**src/rtl/imm_encoder_loader_pkg.sv**
```systemverilog
// Shared opcodes, instruction formats and FSM states for the
// immediate encoder / instruction-memory loader.
package imm_encoder_loader_pkg;

    localparam logic [6:0] OP_LUI    = 7'b0110111;
    localparam logic [6:0] OP_AUIPC  = 7'b0010111;
    localparam logic [6:0] OP_JAL    = 7'b1101111;
    localparam logic [6:0] OP_JALR   = 7'b1100111;
    localparam logic [6:0] OP_BRANCH = 7'b1100011;
    localparam logic [6:0] OP_LOAD   = 7'b0000011;
    localparam logic [6:0] OP_STORE  = 7'b0100011;
    localparam logic [6:0] OP_IMM    = 7'b0010011;
    localparam logic [6:0] OP_REG    = 7'b0110011;

    // addi x0, x0, 0
    localparam logic [31:0] NOP_INSTR = 32'h0000_0013;

    typedef enum logic [1:0] {
        ST_IDLE,
        ST_LOAD,
        ST_DONE,
        ST_ERR
    } state_e;

    typedef enum logic [2:0] {
        FMT_R,
        FMT_I,
        FMT_S,
        FMT_B,
        FMT_U,
        FMT_J,
        FMT_BAD
    } fmt_e;

    function automatic fmt_e op_format(input logic [6:0] op);
        fmt_e f;
        case (op)
            OP_REG:                   f = FMT_R;
            OP_IMM, OP_LOAD, OP_JALR: f = FMT_I;
            OP_STORE:                 f = FMT_S;
            OP_BRANCH:                f = FMT_B;
            OP_LUI, OP_AUIPC:         f = FMT_U;
            OP_JAL:                   f = FMT_J;
            default:                  f = FMT_BAD;
        endcase
        return f;
    endfunction

endpackage

```
**src/rtl/imm_encoder_loader_encoder.sv**
```systemverilog
// Combinational RV32I instruction encoder: fields + signed immediate
// -> {word_o, range_err_o, op_err_o}. Unknown opcodes yield a NOP.
module imm_encoder_loader_encoder
    import imm_encoder_loader_pkg::*;
(
    input  logic [6:0]  opcode_i,
    input  logic [4:0]  rd_i,
    input  logic [4:0]  rs1_i,
    input  logic [4:0]  rs2_i,
    input  logic [2:0]  funct3_i,
    input  logic [6:0]  funct7_i,
    input  logic [31:0] imm_i,
    output logic [31:0] word_o,
    output logic        range_err_o,
    output logic        op_err_o
);

    logic signed [31:0] simm;

    assign simm = imm_i;

    always_comb begin
        word_o      = NOP_INSTR;
        range_err_o = 1'b0;
        op_err_o    = 1'b0;
        case (op_format(opcode_i))
            FMT_R: begin
                word_o = {funct7_i, rs2_i, rs1_i, funct3_i, rd_i, opcode_i};
            end
            FMT_I: begin
                word_o = {imm_i[11:0], rs1_i, funct3_i, rd_i, opcode_i};
                range_err_o = (simm < -32'sd2048) || (simm > 32'sd2047);
            end
            FMT_S: begin
                word_o = {imm_i[11:5], rs2_i, rs1_i, funct3_i,
                          imm_i[4:0], opcode_i};
                range_err_o = (simm < -32'sd2048) || (simm > 32'sd2047);
            end
            FMT_B: begin
                word_o = {imm_i[12], imm_i[10:5], rs2_i, rs1_i, funct3_i,
                          imm_i[4:1], imm_i[11], opcode_i};
                range_err_o = (simm < -32'sd4096) || (simm > 32'sd4094)
                              || imm_i[0];
            end
            FMT_U: begin
                word_o = {imm_i[31:12], rd_i, opcode_i};
                range_err_o = (imm_i[11:0] != 12'd0);
            end
            FMT_J: begin
                word_o = {imm_i[20], imm_i[10:1], imm_i[11], imm_i[19:12],
                          rd_i, opcode_i};
                range_err_o = (simm < -32'sd1048576)
                              || (simm > 32'sd1048574) || imm_i[0];
            end
            default: begin
                op_err_o = 1'b1;
            end
        endcase
    end

endmodule

```
**src/rtl/imm_encoder_loader.sv**
```systemverilog
// Streams encoded RV32I words into instruction memory before the core runs.
// Ports: clock/reset(sync, low); start; in_* request handshake + fields;
// mem_* write port with mem_ready backpressure; busy/done/count; sticky errs.
module imm_encoder_loader
    import imm_encoder_loader_pkg::*;
#(
    parameter int ADDR_W    = 10,
    parameter int BASE_ADDR = 0
) (
    input  logic              clock,
    input  logic              reset,
    input  logic              start,
    input  logic              in_valid,
    output logic              in_ready,
    input  logic              in_last,
    input  logic [6:0]        in_opcode,
    input  logic [4:0]        in_rd,
    input  logic [4:0]        in_rs1,
    input  logic [4:0]        in_rs2,
    input  logic [2:0]        in_funct3,
    input  logic [6:0]        in_funct7,
    input  logic [31:0]       in_imm,
    output logic              mem_we,
    output logic [ADDR_W-1:0] mem_addr,
    output logic [31:0]       mem_wdata,
    input  logic              mem_ready,
    output logic              busy,
    output logic              done,
    output logic [ADDR_W:0]   count,
    output logic              err_range,
    output logic              err_opcode,
    output logic              err_ovf
);

    state_e            state_q, state_d;
    logic              we_q;
    logic              last_q;
    logic [ADDR_W-1:0] addr_q;
    logic [31:0]       wdata_q;
    logic [ADDR_W:0]   count_q;
    logic              err_range_q;
    logic              err_opcode_q;
    logic              err_ovf_q;

    logic [31:0]       enc_word;
    logic              enc_rerr;
    logic              enc_oerr;

    logic              in_load;
    logic              start_go;
    logic              accept;
    logic              retire;
    logic              top_addr;
    logic              ovf_pending;

    imm_encoder_loader_encoder u_enc (
        .opcode_i    (in_opcode),
        .rd_i        (in_rd),
        .rs1_i       (in_rs1),
        .rs2_i       (in_rs2),
        .funct3_i    (in_funct3),
        .funct7_i    (in_funct7),
        .imm_i       (in_imm),
        .word_o      (enc_word),
        .range_err_o (enc_rerr),
        .op_err_o    (enc_oerr)
    );

    assign in_load  = (state_q == ST_LOAD);
    assign start_go = start
                      && ((state_q == ST_IDLE) || (state_q == ST_DONE));
    assign retire   = we_q && mem_ready;
    assign top_addr = (addr_q == {ADDR_W{1'b1}});

    // A non-final word parked at the top address has no successor slot,
    // so nothing more may be accepted behind it.
    assign ovf_pending = we_q && top_addr && !last_q;

    // Once the final word is held, the stream is closed until DONE.
    assign in_ready = in_load && (!we_q || mem_ready)
                      && !ovf_pending && !(we_q && last_q);
    assign accept   = in_valid && in_ready;

    assign mem_we     = we_q;
    assign mem_addr   = addr_q;
    assign mem_wdata  = wdata_q;
    assign count      = count_q;
    assign err_range  = err_range_q;
    assign err_opcode = err_opcode_q;
    assign err_ovf    = err_ovf_q;

    always_ff @(posedge clock) begin
        if (!reset) begin
            state_q <= ST_IDLE;
        end else begin
            state_q <= state_d;
        end
    end

    always_comb begin
        state_d = state_q;
        case (state_q)
            ST_IDLE: if (start) state_d = ST_LOAD;
            ST_LOAD: begin
                if (retire && ovf_pending) begin
                    state_d = ST_ERR;
                end else if (retire && last_q) begin
                    state_d = ST_DONE;
                end
            end
            ST_DONE: if (start) state_d = ST_LOAD;
            default: state_d = ST_ERR;
        endcase
    end

    always_comb begin
        busy = 1'b0;
        done = 1'b0;
        case (state_q)
            ST_LOAD: busy = 1'b1;
            ST_DONE: done = 1'b1;
            default: ;
        endcase
    end

    always_ff @(posedge clock) begin
        if (!reset) begin
            we_q         <= 1'b0;
            last_q       <= 1'b0;
            addr_q       <= '0;
            wdata_q      <= '0;
            count_q      <= '0;
            err_range_q  <= 1'b0;
            err_opcode_q <= 1'b0;
            err_ovf_q    <= 1'b0;
        end else if (start_go) begin
            we_q         <= 1'b0;
            last_q       <= 1'b0;
            addr_q       <= ADDR_W'(BASE_ADDR);
            count_q      <= '0;
            err_range_q  <= 1'b0;
            err_opcode_q <= 1'b0;
            err_ovf_q    <= 1'b0;
        end else if (in_load) begin
            if (retire) begin
                we_q    <= 1'b0;
                count_q <= count_q + (ADDR_W + 1)'(1);
                // Address saturates at the top; no wrap into low memory.
                if (!top_addr) begin
                    addr_q <= addr_q + ADDR_W'(1);
                end
                if (ovf_pending) begin
                    err_ovf_q <= 1'b1;
                end
            end
            // A word accepted alongside a retire lands on the bumped address.
            if (accept) begin
                we_q         <= 1'b1;
                last_q       <= in_last;
                wdata_q      <= enc_word;
                err_range_q  <= err_range_q || enc_rerr;
                err_opcode_q <= err_opcode_q || enc_oerr;
            end
        end
    end

endmodule

```
**config.mk**
```make
export PLATFORM = ihp-sg13g2
export DESIGN_NAME = imm_encoder_loader
export DESIGN_NICKNAME = d
export VERILOG_FILES = /design/src/rtl/imm_encoder_loader_pkg.sv /design/src/rtl/imm_encoder_loader_encoder.sv /design/src/rtl/imm_encoder_loader.sv
export SDC_FILE = /design/constraint.sdc
export NUM_CORES = 1
export LEC_CHECK = 0
export BUFFER_PORTS_ARGS = -buffer_cell sg13g2_buf_2
export CORE_ASPECT_RATIO = 1.75
export CORE_UTILIZATION = 33
export DETAILED_ROUTE_END_ITERATION = 10
export HOLD_SLACK_MARGIN = 0.03
export SYNTH_ARGS = -nofsm -noshare
export SYNTH_HDL_FRONTEND = slang
export SYNTH_SLANG_ARGS = --single-unit
```
**constraint.sdc**
```tcl
create_clock -name clock -period 1.2 [get_ports clock]
set_input_delay 0.24 -clock clock [delete_from_list [all_inputs] [get_ports clock]]
set_output_delay 0.24 -clock clock [all_outputs]
set_load 0.02 [all_outputs]
```
==> results_dict.tcl, run 1 <==
set metrics [dict create \
    status "finished, violations left" \
    violations "max-fanout violations, negative setup slack" \
    htreeDepth 4 \
    hold_violations 0 \
    path_buf_inv 3 \
    maxSlewViolCount 0 \
    tap_cells 0 \
    track_usage_pct 7.909 \
    crit_path_end_kind "output pin" \
    ys_ff_latch 59 \
    grt_pass1_vias 3654 \
    synth_area_leader_cell "dfrbpq_1" \
    cts_max_path_buffers 2 \
    critPathRequiredTime_ps 960 \
    synth.avg_cell_area_um2 15.91 \
    drt_iter0_markers 215 \
    worst_path_max_delay_cell "dfrbpq_2" \
    overflow 0 \
    final_cells 673 \
    grt_first_pass_wirelength_um 24940 \
    synth_most_common_cell "nor2_1" \
    skew_ps 9.303 \
    min-delay-start "in_last" \
    coreArea_mm2 0.01761 \
    antenna_cells 0 \
    hold_path_depth 3 \
    power_mw 6.116 \
    ys_top_cells_by_count "nor2_1, dfrbpq_1, nor3_1" \
    drc 0 \
    regToRegEndpoint "mem_wdata[10]" \
    fp.dieW_um 136.7 \
    reg2reg_depth 10 \
    path_max_fanout 2 \
    yosysUniqueCellTypes 35 \
    die_height_um 212.9 \
    antenna_found_initial 0 \
    synth_top_area_share_pct 48.44 \
    slowest_delay_ps 190 \
    peakVddDrop_mv 27.44 \
    drive_gt1_share_pct 30.31 \
    cts_hold_buffers 0 \
    path_class "flip-flop to output pin" \
    cts-root-buf "buf_8" \
    power_density_mw_per_mm2 661.6 \
    ant_nets 0 \
    hold_path_class "input pin to flip-flop" \
    fin_crit_sh_pct 115.8 \
    finalCriticalPeriod_ps 1390 \
    startpoint_type "flip-flop" \
    hold_end "last_q" \
    crit_top_cell "buf_2" \
    numCtsBuffers 17 \
    clock.fmax_mhz 719.4 \
    syn_to_final_growth_pct 54.91 \
    via_count 3642 \
    drt_wl_total_um 16830 \
    reg2reg_from "mem_addr[2]" \
    cts.sinks 59 \
    dieArea_mm2 0.02909 \
    dp_cells 632 \
    insertion_delay_ps 300 \
    cts_tree "done" \
    synthTopCellsByArea "dfrbpq_1, nor2_1, nor3_1" \
    syn_inst 375 \
    p_leak_nw 579.5 \
    yosysSeqAreaShare_pct 48.44 \
    r2r_slack_ps -60 \
    fin_nets 731 \
    synth_ff_type "dfrbpq_1" \
    via_per_inst 5.412 \
    grt_max_degree 17 \
    initial_utilization_pct 33.89 \
    finalSetupViolCount 16 \
    post-dp-hpwl_um 13770 \
    critPathLaunch "mem_addr[2]" \
    worstPathCellList "nand4_1 -> buf_2 -> nor3_2 -> nand2_2 -> buf_2 -> and2_2 -> buf_8" \
    crit_family "simple AND/OR/NAND/NOR gates" \
    post-place-ws_ps -198.6 \
    wl_per_cell_um 25.01 \
    drv_fanout 1 \
    ios 130 \
    path_clk_slew_ps 30 \
    drtPass1Iterations 4 \
    fin_ws_ps -190.0 \
    rsz0062_at_grt "true" \
    yosys_warnings 1 \
    maxCapViolCount 0 \
    fp-row-count 46 \
    maxSlewHeadroom_pct 89.80 \
    port_buffers 129 \
    gp_congestion 0.6238 \
    synth_area_mm2 0.005968 \
    critical_path_arrival_ps 1150 \
    tightest_slew_ps 255.7 \
]
-- final cells by class --
type                            count  area [um2]
Sequential cell                    59        2898
Timing Repair Buffer              226        2141
Clock inverter                      5       27.22
Tie cell                           59       428.2
Fill cell                        1034        8366
Inverter                           22       125.2
Multi-Input combinational cell    276        2811
Clock buffer                       26       814.7
-- cell families (layout without fill, tap and decap cells) --
logic type      Yosys count  after routing  synth area share [%]
compound gates           67             67                 12.40
buf+inv                  39            279                 4.896
xor+xnor                 18             18                 4.379
mux                       1              1                0.3041
simple gates            190            190                 29.46
other cells               1             59                0.1216
flops                    59             59                 48.44
-- sequential cells by signal, indices dropped and copies added (netlist names) --
name / cells
err_ovf: 1
err_opcode: 1
mem_we: 1
count: 11
err_range: 1
state_q: 2
last_q: 1
mem_wdata: 31
mem_addr: 10
-- worst max-delay path by stage --
stage	to	cells past startpoint
detailed placement	mem_wdata[17]	7
CTS	in_ready	7
global placement	mem_wdata[4]	7
global route	in_ready	7
finish	in_ready	7
floorplan	err_range	7
-- cells in the final DEF, fill, tap and decap left out, types with 12 or more instances in the layout --
cell | Yosys | routed
a21oi_1 | 12 | 12
a221oi_1 | 14 | 14
buf_1 | 7 | 75
buf_16 | 0 | 18
nor3_1 | 37 | 35
nand2_1 | 15 | 15
o21ai_1 | 19 | 19
dfrbpq_1 | 59 | 55
buf_2 | 7 | 146
a22oi_1 | 15 | 15
nor2_1 | 68 | 65
tiehi | 1 | 59
inv_1 | 21 | 26
xor2_1 | 14 | 14
-- routing by layer --
layer | wire, um | part of all wire, % | track usage [%]
Metal2 | 9281 | 55 | 20.98
Metal3 | 6809 | 40 | 11.53
Metal4 | 743 | 4.4 | 0
Metal5 | 0 | 0 | 0
-- worst min-delay path, delay by kind of cell --
family / cells / cell delay (ps)
compound gates: 1 / 50
buf+inv: 1 / 60
simple gates: 1 / 40
-- repair_timing --
item,CTS,global route
setup endpoints to repair,29,45
gates resized for setup,14,8
pin swaps,11,9
setup buffers,6,10
-- metrics by stage --
step | setup TNS, ps | utilization, % | cell area (um2) | hold slack (ps)
final | -453.6 | 52.49 | 9244 | 137.2
after global routing | -4498 | 52.49 | 9244 | 138.1
after CTS | -1843 | 52.08 | 9172 | 133.5
after detailed placement | -4430 | 46.53 | 8194 | 278.0
after global placement | -3108 | 46.53 | 8194 | 272.8
after floorplan | -32.24 | - | 6396 | 267.2
-- power breakdown --
part	switching [mW]	total, mW	internal (mW)
clock network	0.783	2.87	2.09
logic	0.265	0.476	0.211
registers	0.0231	2.77	2.75
(Power assumes the default switching activity.)
==> run 2: changes to the inputs <==
--- a/config.mk
+++ b/config.mk
@@ -5,11 +5,13 @@
 export SDC_FILE = /design/constraint.sdc
 export NUM_CORES = 1
 export LEC_CHECK = 0
+export ABC_AREA = 1
 export BUFFER_PORTS_ARGS = -buffer_cell sg13g2_buf_2
 export CORE_ASPECT_RATIO = 1.75
-export CORE_UTILIZATION = 33
+export CORE_UTILIZATION = 30
 export DETAILED_ROUTE_END_ITERATION = 10
 export HOLD_SLACK_MARGIN = 0.03
+export RECOVER_POWER = 50
 export SYNTH_ARGS = -nofsm -noshare
 export SYNTH_HDL_FRONTEND = slang
 export SYNTH_SLANG_ARGS = --single-unit
==> run 2 against run 1 <==
  * The run still ends with max-fanout violations, negative setup slack unresolved
  * Register-to-register slack better by 40 ps
  * First-iteration DRC count is 3.3% higher
  * Non-clock buffer count is 16 higher
  * Count of clock-buffer cells in the layout is 1 higher
  * Hold slack better by 28 ps
  * Cell area is 5.0% higher
  * Die area is 10% higher
  * Synthesized cell count is 17% higher
  * Fmax is 12% higher
  * Combinational power is 33% higher
  * Critical path type unchanged
==> results_dict.tcl, run 2 <==
set metrics [dict create \
    status "finished, violations left" \
    violations "max-fanout violations, negative setup slack" \
    post-dp-hpwl_um 15490 \
    drive_gt1_share_pct 23.31 \
    r2r_slack_ps -20 \
    seq_area_mm2 0.002898 \
    via_per_inst 5.383 \
    dp_cells 709 \
    layout_common_cells "buf_1, buf_2, tiehi" \
    reg2reg_from "mem_addr[1]" \
    largest_register_ffs 31 \
    grt_max_degree 17 \
    yosysUniqueCellTypes 28 \
    min-delay-start "in_last" \
    drv_fanout 1 \
    cts-root-buf "buf_8" \
    fp-row-count 49 \
    maxSlewViolCount 0 \
    skew_ps 2.866 \
    cts.sinks 59 \
    synth.avg_cell_area_um2 14.05 \
    fin_crit_sh_pct 103.9 \
    initial_utilization_pct 30.83 \
    final_common_cell "buf_1" \
    wl_metal2_um 10300 \
    maxSlewHeadroom_pct 92.25 \
    ios 130 \
    peakVddDrop_mv 7.554 \
    gp_congestion 0.5962 \
    via_count 4064 \
    tap_cells 0 \
    dieArea_mm2 0.03210 \
    grt_pass1_vias 4065 \
    hold_slack_ps 164.8 \
    ant_nets 0 \
    synth_area_leader_cell "dfrbpq_1" \
    critical_path_arrival_ps 1010 \
    stdcell_area_mm2 0.009703 \
    wl_metal3_um 7411 \
    p_leak_nw 692.6 \
    hold_path_depth 3 \
    crit_top_cell "nand2_2" \
    hold_violations 0 \
    grt_first_pass_wirelength_um 27850 \
    fin_nets 812 \
    multiInputGateArea_mm2 0.002945 \
    syn_inst 437 \
    hold_path_class "input pin to flip-flop" \
    drc 0 \
    wl_per_cell_um 24.83 \
    drtPass1Iterations 5 \
    path_clk_slew_ps 30 \
    cts_max_path_buffers 2 \
    synth_ff_type "dfrbpq_1" \
    rsz0062_at_grt "true" \
    regToRegEndpoint "mem_wdata[5]" \
    overflow 0 \
    hold_end "last_q" \
    htreeDepth 4 \
    path_max_fanout 2 \
    ys_ff_latch 59 \
    power_density_mw_per_mm2 656.6 \
    ys_top_cells_by_count "nand2_1, dfrbpq_1, nor2_1" \
    fin_ws_ps -46.40 \
    finalCriticalPeriod_ps 1246 \
    drt_iter0_markers 222 \
    power_mw 6.371 \
    syn_to_final_growth_pct 58.04 \
    worst_path_max_delay_cell "dfrbpq_1" \
    drt_wl_total_um 18750 \
    cts_tree "done" \
    synth_area_mm2 0.006140 \
    synth_top_area_share_pct 47.08 \
    post-place-ws_ps -153.3 \
    yosys_warnings 1 \
    finalSetupViolCount 2 \
    fillers 1231 \
    final_cells 755 \
    antenna_found_initial 0 \
    clock.fmax_mhz 802.3 \
    insertion_delay_ps 290 \
    wl_metal4_um 1034 \
    track_usage_pct 7.868 \
    coreArea_mm2 0.01991 \
    yosysSeqAreaShare_pct 47.08 \
    crit_path_end_kind "output pin" \
    tightest_slew_ps 194.3 \
    synthTopCellsByArea "dfrbpq_1, nand2_1, a21oi_1" \
    path_class "flip-flop to output pin" \
    slowest_delay_ps 190 \
    cts_hold_buffers 0 \
    synth_most_common_cell "nand2_1" \
    reg2reg_depth 12 \
    antenna_cells 0 \
    placedInstanceArea_mm2 0.008442 \
    fp.dieW_um 143.1 \
    port_buffers 129 \
    critPathRequiredTime_ps 960 \
    maxCapViolCount 0 \
    numCtsBuffers 17 \
    startpoint_type "flip-flop" \
    die_height_um 224.3 \
    worstPathCellList "nand2_2 -> nor3_2 -> nand2_2 -> nor2_2 -> nand2_2 -> and2_1 -> buf_2" \
]
run 2: cell types whose count changed in the layout (fill, tap and decap cells not counted), moves of 16 or more:
cell	change
a21oi_1	+33
nand2_1	+43
buf_1	+66
inv_1	+16
nor2_1	-16
buf_2	-52
run 2: per-layer routing:
layer | share of wire [%] | global-route usage (%)
Metal3 | 40 | 11.13
Metal5 | 0 | 0
Metal2 | 55 | 20.60
Metal4 | 5.5 | 0.6015
run 2: worst max-delay path by stage:
stage | from | end | slack, ps | cells after the start
after global placement | in_opcode[3] | mem_wdata[26] | -160 | 10
after CTS | mem_addr[7] | in_ready | -70 | 7
after global routing | mem_addr[6] | in_ready | -110 | 7
after floorplan | mem_ready | count[6] | 10 | 10
final | mem_addr[1] | in_ready | -50 | 7
after detailed placement | in_opcode[3] | mem_wdata[26] | -150 | 10
run 2: critical path, delay by kind of cell, from the launching register on:
family / cells / cell delay (ps)
buffers and inverters: 1 / 100
and+or+nand+nor: 6 / 440
DFF: 1 / 190
run 2: final cells by class:
class,instances,area share [%]
multi-input combinational,317,30.35
sequential,59,29.86
timing repair buffer,242,23.65
clock buffer,27,8.470
tie,59,4.413
inverter,46,2.973
clock inverter,5,0.2805
run 2: cells by family after synthesis:
family,count (synthesis),share of synthesized area [%]
xor+xnor,4,0.9457
other cells,1,0.1182
compound gates,109,17.52
simple gates,204,27.81
flops,59,47.08
buf+inv,60,6.531
run 2: stage by stage:
step	util, %	setup TNS (ps)
after global placement	42.39	-2223
after floorplan	-	0
after global routing	48.72	-1510
after CTS	47.29	-68.19
after detailed placement	42.39	-2849
final	48.72	-71.19
run 2: repair_timing:
action,CTS,global route
gates resized for setup,14,41
setup buffers,9,10
pin swaps,5,18
setup endpoints to repair,29,37
run 2: power breakdown:
group	total [mW]	switching, mW	internal [mW]
Combinational	0.635	0.349	0.286
Clock	2.90	0.806	2.10
Sequential	2.83	0.0386	2.79
